$ cat src/rtl/ped_request.sv
// rtl/ped_request.sv - pedestrian request front end: button conditioning, request latch, walk countdown.
// Define PED_FLASH_EN to flash the walk lamp during the final FLASH_SEC seconds.

module ped_channel #(
    parameter logic [15:0] DEB_CYCLES = 16'd50000,
    parameter logic [7:0]  WALK_SEC   = 8'd15,
    parameter logic [7:0]  FLASH_SEC  = 8'd5
) (
    input  logic       clk_i,
    input  logic       rst_ni,
    input  logic       tick_i,
    input  logic       btn_i,
    input  logic       grant_i,
    output logic       req_o,
    output logic       walk_o,
    output logic       done_o,
    output logic [7:0] walk_cnt_o
);
    typedef enum logic [1:0] {IDLE, PEND, WALK} state_t;

    state_t      state_q;
    logic        sync1_q, sync2_q;
    logic        deb_q, deb_d;
    logic        deb_prev_q, press_q;
    logic [15:0] deb_cnt_q, deb_cnt_d;
    logic        req_q, walk_q, done_q;
    logic [7:0]  cnt_q;

    // Lamp level for a remaining-seconds value; only ever evaluated for counts >= 1.
    function automatic logic walk_level(input logic [7:0] n);
`ifdef PED_FLASH_EN
        return (n > FLASH_SEC) ? 1'b1 : n[0];
`else
        return (n != 8'd0) || (n > FLASH_SEC);
`endif
    endfunction

    always_comb begin
        deb_d     = deb_q;
        deb_cnt_d = '0;
        if (sync2_q != deb_q) begin
            if (deb_cnt_q == DEB_CYCLES - 16'd1) begin
                deb_d = sync2_q;
            end else begin
                deb_cnt_d = deb_cnt_q + 16'd1;
            end
        end
    end

    always_ff @(posedge clk_i or negedge rst_ni) begin
        if (!rst_ni) begin
            state_q    <= IDLE;
            sync1_q    <= 1'b0;
            sync2_q    <= 1'b0;
            deb_q      <= 1'b0;
            deb_cnt_q  <= '0;
            deb_prev_q <= 1'b0;
            press_q    <= 1'b0;
            req_q      <= 1'b0;
            walk_q     <= 1'b0;
            done_q     <= 1'b0;
            cnt_q      <= '0;
        end else begin
            sync1_q    <= btn_i;
            sync2_q    <= sync1_q;
            deb_q      <= deb_d;
            deb_cnt_q  <= deb_cnt_d;
            deb_prev_q <= deb_q;
            press_q    <= deb_q & ~deb_prev_q;
            done_q     <= 1'b0;
            case (state_q)
                IDLE: begin
                    if (press_q) begin
                        state_q <= PEND;
                        req_q   <= 1'b1;
                    end
                end
                PEND: begin
                    // A grant here always wins; a coincident tick is not counted.
                    if (grant_i) begin
                        state_q <= WALK;
                        req_q   <= 1'b0;
                        cnt_q   <= WALK_SEC;
                        walk_q  <= walk_level(WALK_SEC);
                    end
                end
                WALK: begin
                    if (tick_i) begin
                        if (cnt_q > 8'd1) begin
                            cnt_q  <= cnt_q - 8'd1;
                            walk_q <= walk_level(cnt_q - 8'd1);
                        end else begin
                            cnt_q   <= '0;
                            walk_q  <= 1'b0;
                            done_q  <= 1'b1;
                            state_q <= IDLE;
                        end
                    end
                end
                default: begin
                    state_q <= IDLE;
                    req_q   <= 1'b0;
                    walk_q  <= 1'b0;
                    cnt_q   <= '0;
                end
            endcase
        end
    end

    assign req_o      = req_q;
    assign walk_o     = walk_q;
    assign done_o     = done_q;
    assign walk_cnt_o = cnt_q;
endmodule

module ped_request #(
    parameter logic [15:0] DEB_CYCLES = 16'd50000,
    parameter logic [7:0]  WALK_SEC   = 8'd15,
    parameter logic [7:0]  FLASH_SEC  = 8'd5
) (
    input  logic       Clk,
    input  logic       Reset,
    input  logic       Tick,
    input  logic       Btn_NS,
    input  logic       Btn_EW,
    input  logic       Grant_NS,
    input  logic       Grant_EW,
    output logic       Req_NS,
    output logic       Req_EW,
    output logic       Walk_NS,
    output logic       Walk_EW,
    output logic       Done_NS,
    output logic       Done_EW,
    output logic [7:0] Walk_cnt_NS,
    output logic [7:0] Walk_cnt_EW
);
    ped_channel #(
        .DEB_CYCLES (DEB_CYCLES),
        .WALK_SEC   (WALK_SEC),
        .FLASH_SEC  (FLASH_SEC)
    ) u_ns (
        .clk_i      (Clk),
        .rst_ni     (Reset),
        .tick_i     (Tick),
        .btn_i      (Btn_NS),
        .grant_i    (Grant_NS),
        .req_o      (Req_NS),
        .walk_o     (Walk_NS),
        .done_o     (Done_NS),
        .walk_cnt_o (Walk_cnt_NS)
    );

    ped_channel #(
        .DEB_CYCLES (DEB_CYCLES),
        .WALK_SEC   (WALK_SEC),
        .FLASH_SEC  (FLASH_SEC)
    ) u_ew (
        .clk_i      (Clk),
        .rst_ni     (Reset),
        .tick_i     (Tick),
        .btn_i      (Btn_EW),
        .grant_i    (Grant_EW),
        .req_o      (Req_EW),
        .walk_o     (Walk_EW),
        .done_o     (Done_EW),
        .walk_cnt_o (Walk_cnt_EW)
    );
endmodule
$ cat config.mk
export PLATFORM = asap7
export DESIGN_NAME = ped_request
export DESIGN_NICKNAME = d
export VERILOG_FILES = /design/src/rtl/ped_request.sv
export SDC_FILE = /design/constraint.sdc
export NUM_CORES = 1
export LEC_CHECK = 0
export BUFFER_PORTS_ARGS = -buffer_cell BUFx2_ASAP7_75t_R
export CORE_UTILIZATION = 50
export CORNER = WC
export DETAILED_ROUTE_END_ITERATION = 7
export GPL_TIMING_DRIVEN = 0
export PLACE_DENSITY = 0.7
export SKIP_LAST_GASP = 1
export SLEW_MARGIN = 20
export SYNTH_ARGS = -nofsm -noshare
export SYNTH_HDL_FRONTEND = slang
export SYNTH_SLANG_ARGS = --single-unit
$ cat constraint.sdc
# times in ps, capacitances in fF
create_clock -name Clk -period 590 [get_ports Clk]
set_input_delay 88.5 -clock Clk [delete_from_list [all_inputs] [get_ports Clk]]
set_output_delay 88.5 -clock Clk [all_outputs]
set_load 1 [all_outputs]
Yosys cells after proc, flatten, opt, wreduce, memory -nomap -nowiden --
Cells that the tools add are included.
Storage, ports and cells: output and inout port bits 22, register bits after elaboration 68, logic and storage cells 110, bits of input ports 7
Operators by class: bitwise gates (word level) 8, equal/unequal tests 16, multiplexer cells 42, $lt $le $gt $ge 4, reduce and logical (&&, ||, !) cells 14, add/subtract/negate cells 4
Operator list (number):
- two-way mux 16 bit | 4
- two-way mux 8 bit | 6
- one-hot mux 8 bit (3 select lines) | 2
- adder 16 x 1 -> 16 bit, second input constant | 2
- equality test 16 bit, second input constant | 2
- > comparator 8 x 1 -> 1 bit, second input constant | 2
- > comparator 8 x 3 -> 1 bit, second input constant | 2
- two-way mux 1 bit | 16
- two-way mux 2 bit | 8
- nonzero test 8 bit | 2
- subtractor 8 x 1 -> 8 bit, second input constant | 2
- != test 2 bit, second input constant | 6
- one-hot mux 1 bit (3 select lines) | 4
- one-hot mux 2 bit (3 select lines) | 2
- AND reduction 3 bit | 4
- AND reduction 4 bit | 2
- inverter 1 bit | 6
- equality test 2 x 1 -> 1 bit, second input constant | 2
- equality test 2 bit, second input constant | 2
- zero test 2 bit | 2
- != test 2 x 1 -> 1 bit, second input constant | 2
- AND reduction 2 bit | 2
- bitwise AND 1 bit | 2
- logical OR 1 bit | 2
- != test 1 bit | 2

Longest topological paths before layout --
Gate-level depths: netlist (run 1).
depth in word-level cells 6, depth in mapped cells 6, gate-level depth less buffers 5

Modules after synthesis --
From an unflattened synthesis (run 1), not the netlist that was laid out.
Second synthesis, totals: cell total of the unflattened synthesis 332, area total of the unflattened synthesis 51.322 um^2
By module, submodules not included:
- ped_channel | cells an instance 166, seq. area each 12.889 um^2, instances 2, area each 25.661 um^2

Worst setup path before layout (run 1) --
No wires, ideal clock.
path kind register -> register, start register u_ns.deb_cnt_q[0], end register u_ns.deb_cnt_q[14], cell stages (with the launch flop) 7, required time 556.2 ps, setup slack 87.3 ps, setup time 33.8 ps, arrival time 468.9 ps, buffers on the path 1, period minus slack after synthesis 502.7 ps, cells stage by stage DFFASRHQNx1 -> OR4x1 -> BUFx6f -> OR4x2 -> OR5x1 -> XOR2x2 -> AND2x2
On the way: word-level cells in the longest chain between the ends 3, elaborated cells between the ends (all ways) 4, classes of those cells 1 x add/sub; 1 x eq/ne; 2 x mux
Ends and longest elaborated chain:
- start, declared | RTL line 25 | logic [15:0] deb_cnt_q, deb_cnt_d;
- start signal, assigned | RTL line 67 | deb_cnt_q <= deb_cnt_d;
- adder 16 x 1 -> 16 bit / equality test 16 bit (equally long branches) | RTL line 45, 42
- two-way mux 16 bit (*) | RTL line 42 | if (deb_cnt_q == DEB_CYCLES - 16'd1) begin
- two-way mux 16 bit (*) | RTL line 41 | if (sync2_q != deb_q) begin
- net u_ns.deb_cnt_d[14] | RTL line 25
The timed path passes the listed nets; every way through them passes the cells marked *. A chain may end at the register's enable or synchronous reset.

Final worst setup path (run 1) --
start register u_ns.deb_cnt_q[1], end register u_ns.deb_cnt_q[14]
The elaborated chain is that of the path after synthesis.

==> results of run 1 <==
==> stage by stage <==
step / hold slack [ps] / setup slack, ps / area, µm²
2_1_floorplan: 60.3 / 87.3 / 51.0
3_3_place_gp: 67.8 / 73.5 / 55.2
3_5_place_dp: 68.4 / 72.9 / 55.9
4_1_cts: 0.836 / 68.1 / 57.5
5_1_grt: 3.23 / 56.3 / 57.5
6_report: 13.5 / 66.0 / 57.5
==> cells in the mapped netlist, types with 4 or more instances <==
cell type    instances
OA21x2              14
AND2x2              20
INVx1               43
DFFASRHQNx1         68
OR2x2                4
NOR2x1               5
AND3x1              33
OR4x1                9
OR3x1                7
OR5x1                4
NAND2x1             33
AO21x1              24
BUFx2                6
XOR2x2               9
OA211x2              5
OAI21x1              8
==> layout make-up <==
cell class / count / share of cell area (%)
timing repair buffer: 34 / 5.22
clock buffer: 13 / 2.00
buffer: 7 / 1.01
tie: 68 / 5.17
tap: 72 / 3.65
clock inverter: 3 / 0.431
multi-input combinational: 199 / 34.5
sequential: 68 / 44.8
inverter: 43 / 3.27
==> final timing paths <==
kind / start / end
hold / removal: Btn_EW / u_ew.sync1_q
max in group asynchronous: Reset / u_ns.sync1_q
setup / recovery: u_ns.deb_cnt_q[1] / u_ns.deb_cnt_q[14]
min in group asynchronous: Reset / u_ew.walk_cnt_o[2]
hold reg to reg: u_ew.sync1_q / u_ew.sync2_q
setup reg to reg: u_ns.deb_cnt_q[1] / u_ns.deb_cnt_q[14]
==> metal layers <==
metal  share of wire [%]  up-vias  global-route usage, %  routed length [µm]
M4                   6.5       22                   1.95                  49
M6                     0        0                      0                   0
M5                   2.8        0                   2.68                  21
M2                    39     1795                   16.2                 299
M3                    51      119                   14.3                 388
M7                     0        -                      0                   0
M1                     -     1232                      -                   -
==> logic make-up (layout without fill, tap and decap cells) <==
| kind of cell | after synthesis | in the layout | synth area share [%] |
|---|---|---|---|
| and+or+nand+nor | 125 | 125 | 23.8 |
| xor gates and xnor gates | 10 | 10 | 3.36 |
| DFF | 68 | 68 | 53.6 |
| other | 1 | 68 | 0.0909 |
| AOI/OAI and AO/OA | 64 | 64 | 14.1 |
| buffers and inverters | 50 | 100 | 5.12 |
==> power groups by stage <==
stage	logic (mW)	registers [mW]	clock network, mW
floorplan	0.00582	0.0654	0
global placement	0.00892	0.0656	0
detailed placement	0.0101	0.0656	0
CTS	0.0104	0.0634	0.0635
global route	0.0113	0.0635	0.0669
finish	0.0105	0.0635	0.0622
==> cell usage in the layout, fill, tap and decap left out, types with 3 or more instances in the layout <==
cell	instances
OR2x2	4
OA21x2	14
OR3x1	7
OR5x1	4
AOI21x1	3
AND4x1	3
NAND2x1	33
DFFASRHQNx1	68
AND3x1	33
AND2x2	20
XOR2x2	9
NOR2x1	5
OA211x2	5
AO21x1	24
OAI21x1	8
BUFx2	48
AO32x1	3
TIEHIx1	68
OR4x1	9
INVx1	43
==> critical path, stage by stage, from the launching register on <==
cell	delay [ps]
DFFASRHQNx1	122
OR4x1	71
BUFx6f	35
OR4x2	82
OR5x1	99
XOR2x2	60
AND2x2	28
==> state kept, by name, indices dropped and copies added (netlist names) <==
register and flops:
u_ns.walk_o 1, u_ew.walk_o 1, u_ns.press_q 1, u_ew.sync2_q 1, u_ew.press_q 1, u_ew.deb_q 1, u_ns.deb_prev_q 1, u_ns.req_o 1
u_ew.done_o 1, u_ew.sync1_q 1, u_ns.walk_cnt_o 8, u_ew.state_q 2, u_ns.deb_cnt_q 16, u_ns.done_o 1, u_ew.deb_cnt_q 16, u_ns.sync2_q 1
u_ew.req_o 1, u_ew.walk_cnt_o 8, u_ew.deb_prev_q 1, u_ns.sync1_q 1, u_ns.deb_q 1, u_ns.state_q 2
==> out/metrics.yaml, run 1 <==
power:
  switching_share_pct: 32.7
  power.clock.fraction_pct: 45.7
  powerDensity_nw_per_um2: 2370
  seqPwrFrac_pct: 46.6
  p_sw_mw: 0.0446
  p_total_mw: 0.136
  p_int_mw: 0.0910
  ir_drop_mv: 0.803
  combPwrFrac_pct: 7.7
  p_leak_nw: 623
worst_setup_path:
  crit_path_max_fanout: 8
  crit_arrival_ps: 591
  crit_type: "reg2reg"
  reg2reg_depth: 6
  startpoint_type: "flip-flop"
  rrSetupSlack_ps: 66
  crit_required_ps: 657
  endpoint_kind: "flip-flop"
grt:
  grt_usage_pct: 7.12
  grt_max_degree: 34
  grt_remaining_overflow: 0
  grt_pass1_vias: 2982
  grt_pass1_wl_um: 1290
final_layout:
  fin_cells: 507
  drive_gt1_share_pct: 26.0
  area_growth_pct: 19.6
  utilization_pct: 60.6
  fin_nets: 437
  antenna_cells: 0
  n_fill_cell: 538
  seqCellArea_um2: 25.8
  multiInputGateArea_um2: 19.8
synthesis:
  synthArstFlopShare_pct: 100
  ys_seq_area_share_pct: 53.6
  yosysUniqueCellTypes: 31
  netlist_area_um2: 48.1
  yosys_warnings: 1
  syn_inst: 318
  synth_top_cell_by_area: "DFFASRHQNx1"
  ys.flop_type: "DFFASRHQNx1"
  avgSynthCellArea_um2: 0.151
  ys_ff_latch: 68
  synth_top_cell_area_share_pct: 53.6
  synth_area_leaders: "DFFASRHQNx1 54%, AND3x1 6.0%, NAND2x1 6.0%"
detailed_routing:
  drc: 0
  vias: 3168
  via_per_inst: 6.25
  drt-initial-drc-count: 66
  wl_per_cell_um: 1.50
  routed_wirelength_um: 759
  drtPass1Iterations: 2
  ant_nets: 0
timing:
  slew_headroom_pct: 71.4
  fmax_mhz: 1910
  finalCritPeriodShare_pct: 88.8
  finalSetupTns_ps: 0
  slew_viol_final: 0
  rsz0062_at_grt: "no"
  fin_worst_skew_ps: 10.0
  report.final.setup_viol: 0
  tightestPinTransition_ps: 91.5
  fin_crit_ps: 524
  hold_viol: 0
die:
  start_util_pct: 50.6
  core_region_area_um2: 95.0
  die_w_um: 11.8
  die_h_um: 11.8
  die_area_um2: 139
  num_rows: 36
  ios: 29
clock_network:
  post_cts_resized: 0
  cts_setup_buffers: 0
  clk_latency_ps: 96
  hold_buffers: 3
  root_buffer: "BUFx2"
  cts.clk_slew.worst_paths_ps: 49
  cts.sinks: 68
  h-tree-depth: 3
  cts_made_buffers: 9
  clockBufferDepth: 2
  cts_tree: "built"
place:
  port_buffers: 28
  hpwl_um: 551
  routabilityCongestion: 0.530
  dp_cells: 487
status:
  status: "finished clean"
min_path:
  hold_path_class: "in2reg"
  hold-path-cell-count: 2
run:
  max-cap-violations: 0
(Power assumes the default switching activity.)
==> run 2, diff against run 1 <==
--- a/config.mk
+++ b/config.mk
@@ -10,7 +10,7 @@
 export CORNER = WC
 export DETAILED_ROUTE_END_ITERATION = 7
 export GPL_TIMING_DRIVEN = 0
-export PLACE_DENSITY = 0.7
+export PLACE_DENSITY_LB_ADDON = 0.12
 export SKIP_LAST_GASP = 1
 export SLEW_MARGIN = 20
 export SYNTH_ARGS = -nofsm -noshare
==> run 2 against run 1 <==
Clock skew grew 0.71 ps. Final cell count fell by 0.20%. Register-to-register slack worse by 6 ps. Sequential cell count is the same. Highest routed layer unchanged.
==> out/metrics.yaml, run 2 (synthesized netlist as in run 1, its figures left out) <==
die:
  num_rows: 36  # unchanged
  start_util_pct: 50.6  # unchanged
  die_area_um2: 139  # unchanged
  die_h_um: 11.8  # unchanged
  ios: 29  # unchanged
  core_region_area_um2: 95.0  # unchanged
  die_w_um: 11.8  # unchanged
final_layout:
  area_growth_pct: 19.4
  antenna_cells: 0  # unchanged
  reg_top3: "u_ew.deb_cnt_q: 16 flops, u_ns.deb_cnt_q: 16 flops"
  utilization_pct: 60.5  # -0.092 points
  drive_gt1_share_pct: 25.8  # -0.17 points
  mostFrequentLayoutCells: "68 x DFFASRHQNx1, 68 x TIEHIx1, 45 x BUFx2"
  fin_nets: 436  # -0.23%
grt:
  grt_usage_pct: 7.02  # -0.092 points
  grt_max_degree: 31  # -8.8%
  grt_pass1_vias: 2907  # -2.5%
  grt_remaining_overflow: 0  # unchanged
  grt_pass1_wl_um: 1290  # -0.46%
worst_setup_path:
  reg2reg_depth: 6  # unchanged
  crit_arrival_ps: 597  # +6 ps
  crit_buf_inv: 1  # unchanged
  endpoint_kind: "flip-flop"
  crit_path_max_fanout: 8  # unchanged
  startpoint_type: "flip-flop"
  slowest_delay_ps: 125  # +3 ps
  crit_required_ps: 657  # about the same
  crit_type: "reg2reg"
  critical_path.cell_chain: "OR4x1, BUFx6f, OR4x2, OR5x1, XOR2x2, AND2x2"
  crit_family: "simple AND/OR/NAND/NOR gates"
  path_depth: 6  # unchanged
  cp_slowest_cell: "DFFASRHQNx1"
power:
  switching_share_pct: 33.8  # +1.1 points
  p_int_mw: 0.0908  # -0.16%
  power.clock.fraction_pct: 46.6  # +0.9 points
  powerDensity_nw_per_um2: 2400  # +1.6%
  seqPwrFrac_pct: 45.9  # -0.7 points
  p_leak_nw: 622  # -0.13%
  p_sw_mw: 0.0467  # +4.7%
  ir_drop_mv: 1.08  # +35%
  combPwrFrac_pct: 7.5  # -0.2 points
clock_network:
  clk_latency_ps: 95  # about the same
  cts_made_buffers: 9  # unchanged
  cts.sinks: 68  # unchanged
  root_buffer: "BUFx2"
  h-tree-depth: 3  # unchanged
  cts.clk_slew.worst_paths_ps: 58  # +9 ps
  cts_tree: "built"
  post_cts_resized: 0  # unchanged
  clockBufferDepth: 2  # unchanged
timing:
  tightestPinTransition_ps: 93.5  # +1.99 ps
  report.final.setup_viol: 0  # unchanged
  slew_headroom_pct: 70.8  # -0.62 points
  fin_crit_ps: 530  # +6.31 ps
  hold_ws_ps: 13.6  # +0.112 ps
  fmax_mhz: 1890  # -1.2%
  slew_viol_final: 0  # unchanged
  finalSetupTns_ps: 0  # unchanged
  hold_viol: 0  # unchanged
  postLayoutSetupSlackWorst_ps: 59.7  # -6.31 ps
  finalCritPeriodShare_pct: 89.9  # +1.1 points
  rsz0062_at_grt: "no"
  fin_worst_skew_ps: 10.7  # +0.711 ps
status:
  status: "finished clean"
detailed_routing:
  wl_m3_um: 378  # -2.6%
  vias: 3173  # +0.16%
  wl_per_cell_um: 1.49  # -0.59%
  ant_nets: 0  # unchanged
  route.m4.wl_um: 52  # +6.1%
  routed_wirelength_um: 753  # -0.79%
  drt-initial-drc-count: 70  # +6.1%
  via_per_inst: 6.27  # +0.36%
  drc: 0  # unchanged
  drtPass1Iterations: 5  # +3
  wl_m2_um: 301  # +0.67%
min_path:
  hold_path_class: "in2reg"
  hold-path-cell-count: 2  # unchanged
place:
  routabilityCongestion: 0.522  # -1.6%
  hpwl_um: 561  # +1.9%
  post-place-ws_ps: 72.1  # -0.796 ps
  port_buffers: 28  # unchanged
run:
  max-cap-violations: 0  # unchanged
[run 2: cell types whose count changed in the layout (fill, tap and decap cells not counted)]
cell / delta
INVx5: +1
INVx4: -1
BUFx2: -3
INVx3: +2
BUFx12f: +1
BUFx10: +1
BUFx16f: -1
BUFx8: -1
[run 2: routing by layer]
metal | up-vias | global-route usage (%) | share of wire (%)
M7 | - | 0 | 0
M6 | 0 | 0 | 0
M5 | 0 | 2.23 | 2.7
M4 | 24 | 1.83 | 6.9
M3 | 131 | 14.1 | 50
M2 | 1789 | 16.5 | 40
M1 | 1229 | - | -
[run 2: final timing paths]
check | from | endpoint | slack, ps
min in group asynchronous | Reset | u_ew.walk_cnt_o[2] | 14
min reg2reg | u_ns.sync1_q | u_ns.sync2_q | 59
min | Btn_NS | u_ns.sync1_q | 14
max reg2reg | u_ns.deb_cnt_q[1] | u_ns.deb_cnt_q[14] | 60
max in group asynchronous | Reset | u_ns.deb_cnt_q[0] | 480
max | u_ns.deb_cnt_q[1] | u_ns.deb_cnt_q[14] | 60
[run 2: through the flow]
step / area, µm² / total power, mW / instances
finish: 57.5 / 0.138 / 506
global placement: 55.2 / 0.0745 / 485
global route: 57.5 / 0.144 / 506
CTS: 57.5 / 0.140 / 506
floorplan: 51.0 / 0.0712 / 385
detailed placement: 55.8 / 0.0756 / 487
[run 2: final cells by class]
cell class                 count  area, µm²
timing repair buffer          33       2.87
multi-input combinational    199       19.8
inverter                      43       1.88
tap                           72       2.10
clock inverter                 5      0.408
sequential                    68       25.8
clock buffer                  11       1.04
buffer                         7      0.583
tie                           68       2.97
fill                         556       37.5
[run 2: power groups by stage]
stage | Combinational, mW | Clock [mW] | Sequential [mW]
floorplan | 0.00582 | 0 | 0.0654
global placement | 0.00895 | 0 | 0.0656
detailed placement | 0.0101 | 0 | 0.0655
CTS | 0.0103 | 0.0658 | 0.0634
global route | 0.0111 | 0.0693 | 0.0635
finish | 0.0103 | 0.0644 | 0.0634
[run 2: timing repair]
| item | in CTS | in global routing |
|---|---|---|
| hold buffers | 3 | 0 |
| setup buffers | 0 | 0 |
| endpoints found under the hold margin | 16 | 0 |
==> run 3, diff against run 2 <==
--- a/config.mk
+++ b/config.mk
@@ -8,6 +8,7 @@
 export BUFFER_PORTS_ARGS = -buffer_cell BUFx2_ASAP7_75t_R
 export CORE_UTILIZATION = 50
 export CORNER = WC
+export CTS_BUF_LIST = BUFx8_ASAP7_75t_R
 export DETAILED_ROUTE_END_ITERATION = 7
 export GPL_TIMING_DRIVEN = 0
 export PLACE_DENSITY_LB_ADDON = 0.12
==> run 3 against run 2 <==
Combinational power is essentially flat. Die area did not move. Design area rose by 0.96%. Global-route usage barely moved. Sequential power up 1%. Wire length unchanged. Fmax grew 1.7%. Critical endpoint unchanged.
==> out/metrics.yaml, run 3 (synthesized netlist as in run 1, its figures left out) <==
detailed_routing:
  route.m4.wl_um: 52  # unchanged
  routed_wirelength_um: 753  # unchanged
  wl_per_cell_um: 1.50  # +0.60%
  via_per_inst: 6.29  # +0.25%
  drc: 0  # unchanged
  drt-initial-drc-count: 70  # unchanged
  wl_m2_um: 302  # +0.33%
  wl_m3_um: 380  # +0.53%
  ant_nets: 0  # unchanged
  drtPass1Iterations: 3  # -2
  vias: 3162  # -0.35%
timing:
  finalCritPeriodShare_pct: 88.4  # -1.5 points
  tightestPinTransition_ps: 93.7  # +0.196 ps
  rsz0062_at_grt: "no"
  report.final.setup_viol: 0  # unchanged
  hold_viol: 0  # unchanged
  fmax_mhz: 1920  # +1.7%
  fin_worst_skew_ps: 4.51  # -6.21 ps
  fin_crit_ps: 521  # -8.98 ps
  finalSetupTns_ps: 0  # unchanged
  hold_ws_ps: 14.9  # +1.31 ps
  slew_headroom_pct: 70.7  # about the same
  slew_viol_final: 0  # unchanged
worst_setup_path:
  crit_family: "simple AND/OR/NAND/NOR gates"
  crit_type: "reg2reg"
  crit_arrival_ps: 566  # -31 ps
  slowest_delay_ps: 115  # -10 ps
  crit_required_ps: 634  # -22 ps
  crit_path_max_fanout: 8  # unchanged
  startpoint_type: "flip-flop"
  critical_path.cell_chain: "OR4x1, BUFx6f, OR4x2, OR5x1, XOR2x2, AND2x2"
  crit_buf_inv: 1  # unchanged
  cp_slowest_cell: "DFFASRHQNx1"
  endpoint_kind: "flip-flop"
power:
  ir_drop_mv: 1.36  # +26%
  p_leak_nw: 637  # +2.4%
  powerDensity_nw_per_um2: 2810  # +17%
clock_network:
  cts.sinks: 68  # unchanged
  cts.clk_slew.worst_paths_ps: 22  # -36 ps
  cts_tree: "built"
  root_buffer: "BUFx8"
  h-tree-depth: 3  # unchanged
  post_cts_resized: 0  # unchanged
  hold_buffers: 0  # -3
  clockBufferDepth: 2  # unchanged
  cts_setup_buffers: 0  # unchanged
  cts_made_buffers: 9  # unchanged
  clk_latency_ps: 74  # -21 ps
final_layout:
  area_growth_pct: 20.6
  mostFrequentLayoutCells: "68 x DFFASRHQNx1, 68 x TIEHIx1, 43 x INVx1"
  utilization_pct: 61.1  # +0.58 points
  reg_top3: "u_ew.deb_cnt_q: 16 flops, u_ns.deb_cnt_q: 16 flops"
  n_fill_cell: 545  # -2.0%
  antenna_cells: 0  # unchanged
  drive_gt1_share_pct: 25.3  # -0.52 points
  fin_nets: 433  # -0.69%
place:
  hpwl_um: 561  # unchanged
  port_buffers: 28  # unchanged
  routabilityCongestion: 0.522  # unchanged
grt:
  grt_max_degree: 31  # unchanged
  grt_usage_pct: 6.98  # -0.041 points
  grt_pass1_wl_um: 1280  # -0.23%
  grt_remaining_overflow: 0  # unchanged
  grt_pass1_vias: 2898  # -0.31%
die:
  die_w_um: 11.8  # unchanged
  num_rows: 36  # unchanged
  die_h_um: 11.8  # unchanged
  ios: 29  # unchanged
  start_util_pct: 50.6  # unchanged
  core_region_area_um2: 95.0  # unchanged
  die_area_um2: 139  # unchanged
min_path:
  hold_path_class: "in2reg"
run:
  max-cap-violations: 0  # unchanged
status:
  status: "finished clean"
-- run 3: final timing paths --
check	depth (start not counted)	end	slack [ps]	from
worst max-delay path	6	u_ns.deb_cnt_q[14]	69	u_ns.deb_cnt_q[0]
worst min-delay path	1	u_ns.sync1_q	15	Btn_NS
worst max register to register	6	u_ns.deb_cnt_q[14]	69	u_ns.deb_cnt_q[0]
min in group asynchronous	1	u_ew.walk_cnt_o[2]	22	Reset
max in group asynchronous	2	u_ns.deb_cnt_q[14]	485	Reset
worst min register to register	1	u_ns.sync2_q	65	u_ns.sync1_q
-- run 3: metrics by stage --
step	area, µm²	total power [mW]	instances	setup slack (ps)
global route	58.0	0.169	503	58.9
CTS	58.0	0.164	503	69.1
finish	58.0	0.163	503	68.7
global placement	55.2	0.0745	485	72.9
detailed placement	55.8	0.0756	487	72.1
floorplan	51.0	0.0712	385	87.3
-- run 3: final cells by class --
class	count	area, µm²	share of cell area [%]
Tie cell	68	2.97	5.13
Clock buffer	10	1.75	3.02
Timing Repair Buffer	30	2.65	4.57
Tap cell	72	2.10	3.62
Sequential cell	68	25.8	44.4
Inverter	43	1.88	3.24
Clock inverter	6	0.467	0.804
Buffer	7	0.583	1.01
Multi-Input combinational cell	199	19.8	34.2
-- run 3: layer usage --
layer,up-vias,share of wire (%),global-route usage (%)
M6,0,0,0
M1,1223,-,-
M4,25,6.9,2.04
M3,114,50,14.0
M7,-,0,0
M5,0,2.4,1.96
M2,1800,40,16.5
-- run 3: power by group --
part           switching (mW)  internal, mW  total (mW)
Combinational         0.00637       0.00322      0.0101
Clock                  0.0405        0.0483      0.0889
Sequential            0.00124        0.0627      0.0641
